--- src/rtl/spi_master_xfer.sv ---
// ============================================================================
// Module   : spi_master_xfer
// Brief    : SPI mode-0 master that exchanges transfer-buffer bytes in place.
//            Define SPI_MASTER_XFER_LSB_FIRST_EN to add the lsb_first port.
// Revision : 1.0
// ============================================================================
`default_nettype none

module spi_master_xfer #(
    parameter int NUM_BYTES = 8192,
    parameter int CLK_DIV   = 4
) (
    input  logic                         clk,
    input  logic                         rst_n,
    input  logic                         start,
    input  logic [$clog2(NUM_BYTES)-1:0] start_addr,
    input  logic [$clog2(NUM_BYTES):0]   xfer_len,
`ifdef SPI_MASTER_XFER_LSB_FIRST_EN
    input  logic                         lsb_first,
`endif
    output logic                         busy,
    output logic                         done,
    output logic [$clog2(NUM_BYTES)-1:0] buf_addr,
    output logic [7:0]                   buf_wr_val,
    input  logic [7:0]                   buf_rd_val,
    output logic                         buf_wr_en,
    output logic                         spi_sclk,
    output logic                         spi_mosi,
    input  logic                         spi_miso,
    output logic                         spi_cs_n
);

    localparam int ADDR_BITS = $clog2(NUM_BYTES);
    localparam int DIV_BITS  = $clog2(CLK_DIV + 1);

    localparam logic [DIV_BITS-1:0]  c_DIV_LAST  = DIV_BITS'(CLK_DIV - 1);
    localparam logic [ADDR_BITS-1:0] c_ADDR_LAST = ADDR_BITS'(NUM_BYTES - 1);

    localparam logic [2:0] c_IDLE  = 3'd0;
    localparam logic [2:0] c_FETCH = 3'd1;
    localparam logic [2:0] c_LOAD  = 3'd2;
    localparam logic [2:0] c_SETUP = 3'd3;
    localparam logic [2:0] c_SHIFT = 3'd4;
    localparam logic [2:0] c_STORE = 3'd5;
    localparam logic [2:0] c_HOLD  = 3'd6;

    logic [2:0]           r_state;
    logic [2:0]           w_next_state;
    logic [ADDR_BITS-1:0] r_addr;
    logic [ADDR_BITS:0]   r_remaining;
    logic [7:0]           r_tx;
    logic [7:0]           r_rx;
    logic [2:0]           r_bit_cnt;
    logic [DIV_BITS-1:0]  r_div;
    logic                 r_sclk;
    logic                 r_mosi;
    logic                 r_done;
    logic                 w_div_wrap;
    logic                 w_lsb;

    assign w_div_wrap = (r_div == c_DIV_LAST);

`ifdef SPI_MASTER_XFER_LSB_FIRST_EN
    logic r_lsb;

    always_ff @(posedge clk or negedge rst_n) begin
        if (!rst_n) begin
            r_lsb <= 1'b0;
        end else if (r_state == c_IDLE && start) begin
            r_lsb <= lsb_first;
        end
    end

    assign w_lsb = r_lsb;
`else
    assign w_lsb = 1'b0;
`endif

    always_ff @(posedge clk or negedge rst_n) begin
        if (!rst_n) begin
            r_state <= c_IDLE;
        end else begin
            r_state <= w_next_state;
        end
    end

    always_comb begin
        w_next_state = r_state;
        case (r_state)
            c_IDLE:  if (start && xfer_len != '0) w_next_state = c_FETCH;
            c_FETCH: w_next_state = c_LOAD;
            c_LOAD:  w_next_state = c_SETUP;
            c_SETUP: if (w_div_wrap) w_next_state = c_SHIFT;
            // The falling edge after the eighth sample closes the byte.
            c_SHIFT: if (w_div_wrap && r_sclk && r_bit_cnt == 3'd7) w_next_state = c_STORE;
            c_STORE: w_next_state = (r_remaining != 1) ? c_FETCH : c_HOLD;
            c_HOLD:  if (w_div_wrap) w_next_state = c_IDLE;
            default: w_next_state = c_IDLE;
        endcase
    end

    always_comb begin
        busy       = (r_state != c_IDLE);
        spi_cs_n   = (r_state == c_IDLE);
        buf_wr_en  = (r_state == c_STORE);
        buf_addr   = r_addr;
        buf_wr_val = r_rx;
        spi_sclk   = r_sclk;
        spi_mosi   = r_mosi;
        done       = r_done;
    end

    always_ff @(posedge clk or negedge rst_n) begin
        if (!rst_n) begin
            r_addr      <= '0;
            r_remaining <= '0;
            r_tx        <= '0;
            r_rx        <= '0;
            r_bit_cnt   <= '0;
            r_div       <= '0;
            r_sclk      <= 1'b0;
            r_mosi      <= 1'b0;
            r_done      <= 1'b0;
        end else begin
            r_done <= 1'b0;
            case (r_state)
                c_IDLE: begin
                    if (start) begin
                        if (xfer_len == '0) begin
                            r_done <= 1'b1;
                        end else begin
                            r_addr      <= start_addr;
                            r_remaining <= xfer_len;
                        end
                    end
                end
                c_LOAD: begin
                    r_tx      <= buf_rd_val;
                    r_mosi    <= w_lsb ? buf_rd_val[0] : buf_rd_val[7];
                    r_bit_cnt <= '0;
                    r_div     <= '0;
                end
                c_SETUP: begin
                    r_div <= w_div_wrap ? '0 : r_div + 1'b1;
                end
                c_SHIFT: begin
                    r_div <= w_div_wrap ? '0 : r_div + 1'b1;
                    if (w_div_wrap) begin
                        r_sclk <= ~r_sclk;
                        if (!r_sclk) begin
                            r_rx <= w_lsb ? {spi_miso, r_rx[7:1]} : {r_rx[6:0], spi_miso};
                        end else if (r_bit_cnt != 3'd7) begin
                            r_tx      <= w_lsb ? {1'b0, r_tx[7:1]} : {r_tx[6:0], 1'b0};
                            r_mosi    <= w_lsb ? r_tx[1] : r_tx[6];
                            r_bit_cnt <= r_bit_cnt + 3'd1;
                        end
                    end
                end
                c_STORE: begin
                    r_remaining <= r_remaining - 1'b1;
                    r_div       <= '0;
                    if (r_remaining != 1) begin
                        r_addr <= (r_addr == c_ADDR_LAST) ? '0 : r_addr + 1'b1;
                    end
                end
                c_HOLD: begin
                    r_div <= w_div_wrap ? '0 : r_div + 1'b1;
                    if (w_div_wrap) r_done <= 1'b1;
                end
                default: begin
                    r_div <= '0;
                end
            endcase
        end
    end

endmodule

`default_nettype wire
--- config.mk ---
export PLATFORM = asap7
export DESIGN_NAME = spi_master_xfer
export DESIGN_NICKNAME = d
export VERILOG_FILES = /design/src/rtl/spi_master_xfer.sv
export SDC_FILE = /design/constraint.sdc
export NUM_CORES = 1
export LEC_CHECK = 0
export BUFFER_PORTS_ARGS = -buffer_cell BUFx2_ASAP7_75t_R
export CORE_UTILIZATION = 45
export CORNER = TC
export DETAILED_ROUTE_END_ITERATION = 10
export HOLD_SLACK_MARGIN = 6.0
export PLACE_DENSITY = 0.78
export REMOVE_ABC_BUFFERS = 1
export SETUP_SLACK_MARGIN = 5.0
export SLEW_MARGIN = 15
export SYNTH_ARGS = -nofsm -noshare
export SYNTH_HDL_FRONTEND = slang
export SYNTH_SLANG_ARGS = --single-unit
--- constraint.sdc ---
# times in ps, capacitances in fF
create_clock -name clk -period 370 [get_ports clk]
set_clock_uncertainty 20 [all_clocks]
set_input_delay 55.5 -clock clk [delete_from_list [all_inputs] [get_ports clk]]
set_output_delay 55.5 -clock clk [all_outputs]
set_load 0.5 [all_outputs]
==> out/metrics.csv, run 1 <==
stage,metric,value,unit
timing,timing.final.crit_period,354,ps
final_layout,nFillCells,572,
detailed_routing,m2_length,355,µm
setup_path,cp.required,295,ps
timing,tightest_slew,236,ps
setup_path,start_kind,register,
synth,synth_area_leader_cell,DFFASRHQNx1,
synth,syn-cell-area,48.3,µm²
placement,io_buffers,65,
global_route,grt_max_degree,55,
global_route,grt_use_m4,2.51,%
global_route,grt_first_pass_wirelength,1.63,mm
synth,ys_warn_count,1,
final_layout,finish.utilization,58.4,%
final_layout,final_cells,598,
final_layout,layout_commonest_cell,BUFx2,
synth,ys_ff_latch,54,
final_layout,diodes,0,
outcome,status,completed,
final_layout,fin_area,61.8,µm²
floorplan,dieWidth,12.4,µm
detailed_routing,route.m4.wl,109,µm
setup_path,crit_fanout,28,
clock_network,cts_tree,done,
floorplan,initial_core_util,45.6,%
global_route,grtUsagem2,17.6,%
detailed_routing,wirelength,1.01,mm
timing,slew_viol_final,0,
placement,gp_congestion,0.567,
worst_hold_path,worstHoldStart,start_addr[12],
global_route,top_usage_layer,M2,
synth,synth_comb_area_leader,compound AO/OA/AOI/OAI gates,
floorplan,ios,66,
timing,hold_viol_final,0,
global_route,grtUsageTotal,7.96,%
setup_path,crit_type,reg -> out,
synth,yosys-top-cells-area,"DFFASRHQNx1, AO21x1, INVx1",
timing,max_freq,2830,MHz
timing,rsz0062_at_grt,no,
synth,ys_types,35,
setup_path,rr_startpoint,r_state[2],
detailed_routing,wire_per_inst,1.69,µm
clock_network,cts_root_buffer,BUFx2,
synth,synthAdderAreaFrac,0.272,%
timing,setup_viol,0,
synth,synthSimpleGateAreaFrac,20.6,%
final_layout,drive_gt1_share,36.2,%
global_route,grt_pass1_vias,3762,
detailed_routing,drc,0,
synth,ys_seq_area_share,42.4,%
flow_run,maxCapViolCount,0,
global_route,overflow,0,
timing,slew_headroom,26.4,%
detailed_routing,drtPass1Iterations,4,
setup_path,worst_ep_arrival_time,278,ps
detailed_routing,wl_m3,520,µm
detailed_routing,drt_iter0_markers,137,
worst_hold_path,hold_path_class,in -> reg,
placement,placed_cell_area,56.8,µm²
clock_network,cts_sinks,54,
floorplan,coreArea,106,µm²
synth,synth-compound-area-share,27.8,%
synth,synth_top_area_share,42.4,%
final_layout,area_growth_syn_to_layout,27.9,%
final_layout,final_nets,560,
floorplan,rows,38,
synth,synth_xor_area_share,0.664,%
final_layout,final_cell_mix,"BUFx2, DFFASRHQNx1, TIEHIx1",
clock_network,cts-htree-levels,2,
power_and_ir_drop,leakagePower,44.2,nW
power_and_ir_drop,total_power,0.824,mW
setup_path,crit_start,r_state[1],
synth,syn_avg_cell_area,0.136,µm²
timing,period_share,95.6,%
power_and_ir_drop,ir_drop,4.48,mV
floorplan,fp.dieH,12.4,µm
placement,dpl.hpwl,696,µm
power_and_ir_drop,power.density,13300,nW/µm²
placement,place_inst,538,
clock_network,clkSlewWorstSetupHoldPaths,56,ps
clock_network,clockBufferDepth,2,
clock_network,cts_made_buffers,5,
floorplan,die_area,153,µm²
clock_network,clk_latency,63,ps
synth,synth_cells,356,
detailed_routing,ant_nets,0,
timing,fin_tns_setup,0,ps
setup_path,end_kind,primary output,
detailed_routing,vias,3966,
detailed_routing,vias_per_cell,6.63,
global_route,use_m3,16.7,%
## cell usage after synthesis (all sizes together)
cell,count
AND2,16
AND3,13
AND4,7
AND5,2
AO21,39
AO22,5
AO221,10
AO222,4
AO31,1
AO32,3
AOI21,10
AOI211,2
AOI22,7
BUF,22
DFFASRHQN,54
INV,52
MAJ,1
NAND2,17
NAND3,2
NOR2,17
OA21,20
OA211,2
OA22,1
OA33,2
OAI21,9
OAI22,2
OR2,3
OR3,16
OR4,9
OR5,5
TIEHI,1
XNOR2,1
XOR2,1
## layout make-up
class	count	area (µm²)	area share [%]
clock buffers	5	0.365	0.590
inverters	52	2.29	3.71
well taps	76	2.22	3.59
tie cells	54	2.36	3.82
multi-input cells	227	23.8	38.6
repair buffers	127	9.51	15.4
flip-flops and latches	54	20.5	33.1
clock inverters	3	0.744	1.20
## critical path, cell delays in order (launching register included)
cell,delay [ps]
DFFASRHQNx1,77
INVx2,21
OR3x1,35
INVx1,19
BUFx6f,34
BUFx2,26
## cells by family (layout without fill, tap and decap cells)
group,count (synthesis),count (layout)
AOI/OAI and AO/OA,117,117
and+or+nand+nor,107,107
buffers and inverters,74,187
DFF,54,54
xor gates and xnor gates,2,2
adders and majority gates,1,1
other,1,54
## metal layers
layer  up-vias  share of wire (%)
M5           0                2.8
M4          31                 11
M7           -                  0
M1        1534                  -
M3         263                 51
M2        2138                 35
M6           0                  0
## sequential cells by signal, summed over array words and instances (netlist names)
register and count:
r_state 3, buf_wr_val 8, r_tx 7, spi_mosi 1, buf_addr 13, spi_sclk 1
r_div 3, r_remaining 14, done 1, r_bit_cnt 3
## per-stage QoR
step	setup slack, ps	hold WS [ps]
global route	5.57	6.21
floorplan	-213	14.3
CTS	8.90	6.20
global placement	20.2	37.6
finish	16.1	7.98
detailed placement	15.2	38.1
## final timing paths
kind | endpoint | slack, ps | depth (start not counted)
max | buf_wr_en | 16 | 5
min | buf_addr[12] | 8 | 3
max reg2reg | r_remaining[4] | 33 | 7
min reg2reg | r_bit_cnt[2] | 36 | 1
max in group asynchronous | r_remaining[9] | 270 | 1
min in group asynchronous | r_tx[6] | 14 | 1
## repair_timing
action / in CTS / in global routing
endpoints found under the setup margin: 1 / 1
hold buffers: 41 / 8
setup buffers: 3 / 0
endpoints found under the hold margin: 33 / 8
gates resized for setup: 0 / 1
## where the power goes
| group | leakage [nW] | internal [mW] | switching (mW) |
|---|---|---|---|
| clock network | 0.753 | 0.0204 | 0.0639 |
| registers | 9.02 | 0.257 | 0.0727 |
| logic | 34.4 | 0.214 | 0.196 |
(Power assumes the default switching activity.)
==> run 2, diff against run 1 <==
==> constraint.sdc (replaced) <==
# times in ps, capacitances in fF
create_clock -name clk -period 395 [get_ports clk]
set_clock_uncertainty 20 [all_clocks]
set_input_delay 59.25 -clock clk [delete_from_list [all_inputs] [get_ports clk]]
set_output_delay 59.25 -clock clk [all_outputs]
set_load 0.5 [all_outputs]
==> run 2 against run 1 <==
  * First-iteration DRC count decreased by 34%
  * Hold slack improved by 1.2 ps
  * Critical endpoint is now buf_addr[1]
  * Sequential share of layout area increased by 1.2 points
  * Sequential power decreased by 6%
  * Cell count decreased by 4.0%
==> out/metrics.csv, run 2 (synthesis results as in run 1) <==
stage,metric,value,unit
outcome,status,completed,
clock_network,clkSlewWorstSetupHoldPaths,52,ps
timing,max_freq,2690,MHz
setup_path,r2r_slack,24,ps
placement,dp_slack,14.0,ps
timing,slew_viol_final,0,
detailed_routing,ant_nets,0,
clock_network,cts-htree-levels,2,
worst_hold_path,hold_path_class,in -> reg,
final_layout,area_growth_syn_to_layout,23.5,%
clock_network,postCtsSetupBuffers,0,
flow_run,maxCapViolCount,0,
floorplan,rows,38,
clock_network,clk_latency,63,ps
timing,tightest_slew,242,ps
timing,slew_headroom,24.5,%
setup_path,crit_fanout,13,
final_layout,final_cells,574,
detailed_routing,route.m4.wl,114,µm
setup_path,worst_ep_arrival_time,397,ps
placement,dpl.hpwl,710,µm
power_and_ir_drop,total_power,0.761,mW
floorplan,ios,66,
timing,setup_ws,23.9,ps
final_layout,regMostFlops,r_remaining,
setup_path,cp.required,421,ps
detailed_routing,drtPass1Iterations,4,
placement,gp_congestion,0.547,
final_layout,drive_gt1_share,33.1,%
detailed_routing,wl_m3,509,µm
timing,hold_viol_final,0,
timing,setup_viol,0,
power_and_ir_drop,ir_drop,3.59,mV
power_and_ir_drop,leakagePower,42.3,nW
detailed_routing,wire_per_inst,1.74,µm
floorplan,die_area,153,µm²
clock_network,clockBufferDepth,2,
final_layout,layout_commonest_cell,BUFx2,
floorplan,coreArea,106,µm²
setup_path,start_kind,register,
final_layout,final_nets,536,
placement,io_buffers,65,
floorplan,initial_core_util,45.6,%
placement,place_inst,536,
clock_network,cts_made_buffers,5,
floorplan,fp.dieH,12.4,µm
final_layout,final_cell_mix,"BUFx2, DFFASRHQNx1, TIEHIx1",
clock_network,cts_sinks,54,
global_route,grtUsageTotal,8.09,%
detailed_routing,vias_per_cell,6.68,
clock_network,cts_root_buffer,BUFx2,
global_route,grt_first_pass_wirelength,1.64,mm
clock_network,cts_tree,done,
detailed_routing,m2_length,349,µm
global_route,grt_pass1_vias,3636,
global_route,overflow,0,
detailed_routing,drt_iter0_markers,90,
floorplan,dieWidth,12.4,µm
detailed_routing,vias,3833,
setup_path,crit_type,reg -> reg,
detailed_routing,wirelength,998,µm
detailed_routing,drc,0,
final_layout,diodes,0,
setup_path,end_kind,register,
timing,period_share,93.9,%
timing,timing.final.crit_period,371,ps
timing,rsz0062_at_grt,no,
final_layout,largest_register_ffs,14,
power_and_ir_drop,power.density,12800,nW/µm²
global_route,grt_max_degree,55,
final_layout,finish.utilization,56.3,%
[run 2: cell types whose count changed in the layout (fill, tap and decap cells not counted), sizes merged]
| cell | delta |
|---|---|
| CKINVDC | -2 |
| INV | +1 |
| BUF | -23 |
[run 2: worst paths after layout]
path / startpoint / endpoint / cells after the start
setup / recovery: r_state[2] / buf_addr[1] / 5
setup reg to reg: r_state[2] / buf_addr[1] / 5
min in group asynchronous: rst_n / r_tx[4] / 1
hold reg to reg: r_bit_cnt[2] / r_bit_cnt[2] / 1
max in group asynchronous: rst_n / buf_addr[3] / 1
hold / removal: start_addr[1] / buf_addr[1] / 3
[run 2: layout make-up]
cell class / instances / area (µm²)
Timing Repair Buffer: 103 / 7.68
Fill cell: 574 / 46.2
Inverter: 52 / 2.27
Multi-Input combinational cell: 227 / 23.9
Tap cell: 76 / 2.22
Clock buffer: 6 / 0.539
Clock inverter: 2 / 0.204
Tie cell: 54 / 2.36
Sequential cell: 54 / 20.5
[run 2: what timing repair did]
item,4_1_cts,5_1_grt
endpoints found under the hold margin,24,5
hold buffers,25,5
resized for setup,0,1
endpoints found under the setup margin,0,1
[run 2: metrics by stage]
stage | hold slack (ps) | area, µm² | TNS [ps]
global route | 6.75 | 59.6 | 0
floorplan | 18.1 | 48.9 | -3529
finish | 9.20 | 59.6 | 0
CTS | 6.24 | 59.2 | 0
detailed placement | 40.7 | 56.6 | 0
global placement | 37.9 | 56.6 | 0
[run 2: worst max-delay path, stage by stage (launching register included)]
cell and delay [ps]:
DFFASRHQNx1 102, OR3x1 46, INVx1 44, OAI21x1 63, NAND2x2 45, AO22x1 31
[run 2: where the power goes]
| part | switching [mW] | internal, mW |
|---|---|---|
| sequential | 0.0692 | 0.240 |
| clock | 0.0556 | 0.0247 |
| combinational | 0.179 | 0.192 |
[run 2: metal layers]
metal / vias up / share of wire, % / global-route usage (%)
M7: - / 0 / 0
M6: 0 / 0 / 0
M5: 0 / 2.4 / 1.72
M4: 31 / 11 / 2.83
M3: 233 / 51 / 17.0
M2: 2083 / 35 / 17.8
M1: 1486 / - / -
==> run 3, diff against run 2 <==
==> constraint.sdc (replaced) <==
# times in ps, capacitances in fF
create_clock -name clk -period 395 [get_ports clk]
set_clock_uncertainty 20 [all_clocks]
set_input_delay 19.75 -clock clk [delete_from_list [all_inputs] [get_ports clk]]
set_output_delay 19.75 -clock clk [all_outputs]
set_load 0.5 [all_outputs]
==> run 3 against run 2 <==
  * First-iteration DRC count is 29% higher
  * Cell count is 17% higher
  * Largest cell class unchanged
  * Clock-buffer cell count down 1
  * Largest power group unchanged
  * Highest routed layer unchanged
  * Wire length increased by 14%
  * Fmax fell by 0.35%
  * Non-clock buffer count increased by 97
  * Sequential power rose by 1%
  * Die area unchanged
==> out/metrics.csv, run 3 (synthesis results as in run 1) <==
stage,metric,value,unit
outcome,status,completed,
final_layout,final_nets,633,
final_layout,area_growth_syn_to_layout,37.7,%
timing,setup_viol,0,
timing,timing.final.crit_period,372,ps
clock_network,clkSlewWorstSetupHoldPaths,54,ps
final_layout,nFillCells,533,
global_route,overflow,0,
floorplan,rows,38,
timing,max_freq,2690,MHz
timing,fin_tns_setup,0,ps
flow_run,maxCapViolCount,0,
floorplan,initial_core_util,45.6,%
setup_path,crit_fanout,13,
global_route,grtUsageTotal,9.14,%
floorplan,fp.dieH,12.4,µm
setup_path,crit_slowest_cell,DFFASRHQNx1,
timing,period_share,94.3,%
clock_network,cts_made_buffers,5,
global_route,grt_max_degree,55,
clock_network,cts_sinks,54,
placement,gp_congestion,0.559,
timing,rsz0062_at_grt,no,
setup_path,start_kind,register,
placement,place_inst,535,
setup_path,worst_ep_arrival_time,400,ps
floorplan,ios,66,
worst_hold_path,hold_path_class,in -> reg,
detailed_routing,ant_nets,0,
power_and_ir_drop,power.density,12200,nW/µm²
clock_network,ctsResizeCount,0,
detailed_routing,vias,4334,
power_and_ir_drop,ir_drop,4.15,mV
final_layout,final_cell_mix,"BUFx2, DFFASRHQNx1, TIEHIx1",
setup_path,crit_buf_inv,2,
clock_network,cts-htree-levels,2,
final_layout,regArea,20.5,µm²
final_layout,largest_register_ffs,14,
clock_network,postCtsSetupBuffers,0,
setup_path,path_cells,INVx1 -> OR3x1 -> INVx1 -> OAI21x1 -> NAND2x1 -> AO22x1,
clock_network,cts_tree,done,
setup_path,end_kind,register,
placement,dpl.hpwl,726,µm
final_layout,regMostFlops,r_remaining,
setup_path,cp.required,422,ps
setup_path,crit_family,simple AND/OR/NAND/NOR gates,
detailed_routing,wire_per_inst,1.70,µm
placement,io_buffers,65,
clock_network,clk_latency,63,ps
floorplan,dieWidth,12.4,µm
final_layout,layout_commonest_cell,BUFx2,
setup_path,critical-path-max-stage-delay,92,ps
setup_path,crit_type,reg -> reg,
final_layout,drive_gt1_share,43.9,%
timing,hold_viol_final,0,
global_route,grt_pass1_vias,4121,
clock_network,cts_root_buffer,BUFx2,
detailed_routing,drtPass1Iterations,4,
timing,slew_viol_final,0,
floorplan,coreArea,106,µm²
setup_path,critPathMostFrequentCell,INVx1,
detailed_routing,wirelength,1.14,mm
timing,slew_headroom,45.5,%
clock_network,cts_hold_buf,110,
global_route,grt_first_pass_wirelength,1.84,mm
final_layout,multiInputGateArea,23.8,µm²
power_and_ir_drop,leakagePower,48.9,nW
detailed_routing,drc,0,
timing,tightest_slew,174,ps
clock_network,clockBufferDepth,2,
detailed_routing,drt_iter0_markers,116,
final_layout,diodes,0,
floorplan,die_area,153,µm²
detailed_routing,vias_per_cell,6.46,
final_layout,final_cells,671,
run 3: changes by cell type in the layout (fill, tap and decap cells not counted), sizes merged:
cell / before / now
BUF: 109 / 205
INV: 54 / 55
run 3: through the flow:
| stage | utilization, % | power (mW) | area (µm²) | hold slack, ps | worst slack (ps) |
|---|---|---|---|---|---|
| 4_1_cts | 61.6 | 0.800 | 65.2 | -15.5 | 25.9 |
| 5_1_grt | 62.8 | 0.839 | 66.5 | 6.29 | 10.3 |
| 2_1_floorplan | - | 0.588 | 48.9 | -21.4 | -188 |
| 3_5_place_dp | 53.4 | 0.680 | 56.5 | 25.8 | 33.5 |
| 3_3_place_gp | 53.4 | 0.672 | 56.5 | 25.4 | 43.1 |
| 6_report | 62.8 | 0.808 | 66.5 | 9.55 | 22.6 |
run 3: per-layer routing:
| layer | wire, µm | part of all wire, % | vias to the layer above | GRT usage, % |
|---|---|---|---|---|
| M7 | 0 | 0 | - | 0 |
| M6 | 0 | 0 | 0 | 0 |
| M5 | 28 | 2.5 | 0 | 1.75 |
| M4 | 117 | 10 | 35 | 2.86 |
| M3 | 620 | 54 | 271 | 21.3 |
| M2 | 375 | 33 | 2348 | 18.1 |
| M1 | - | - | 1680 | - |
run 3: final timing paths:
kind,from,end,slack (ps),cells after the start
setup / recovery,r_state[1],buf_addr[1],23,6
hold / removal,xfer_len[4],r_remaining[4],10,5
setup reg to reg,r_state[1],buf_addr[1],23,6
hold reg to reg,r_bit_cnt[2],r_bit_cnt[2],36,1
max in group asynchronous,rst_n,r_tx[2],238,5
min in group asynchronous,rst_n,buf_addr[1],12,4
run 3: worst min-delay path, stage by stage:
cell,delay [ps]
BUFx2,15
BUFx2,19
BUFx2,18
AO222x2,27
BUFx2,18
run 3: final cells by class:
type	instances	share of cell area (%)
multi-input combinational	227	35.8
clock buffer	5	0.548
timing repair buffer	200	22.2
clock inverter	3	0.373
tap	76	3.33
tie	54	3.55
sequential	54	30.8
inverter	52	3.42
run 3: where the power goes:
| part | total (mW) | internal [mW] | switching (mW) |
|---|---|---|---|
| clock network | 0.0726 | 0.0168 | 0.0558 |
| registers | 0.314 | 0.240 | 0.0738 |
| logic | 0.422 | 0.229 | 0.192 |
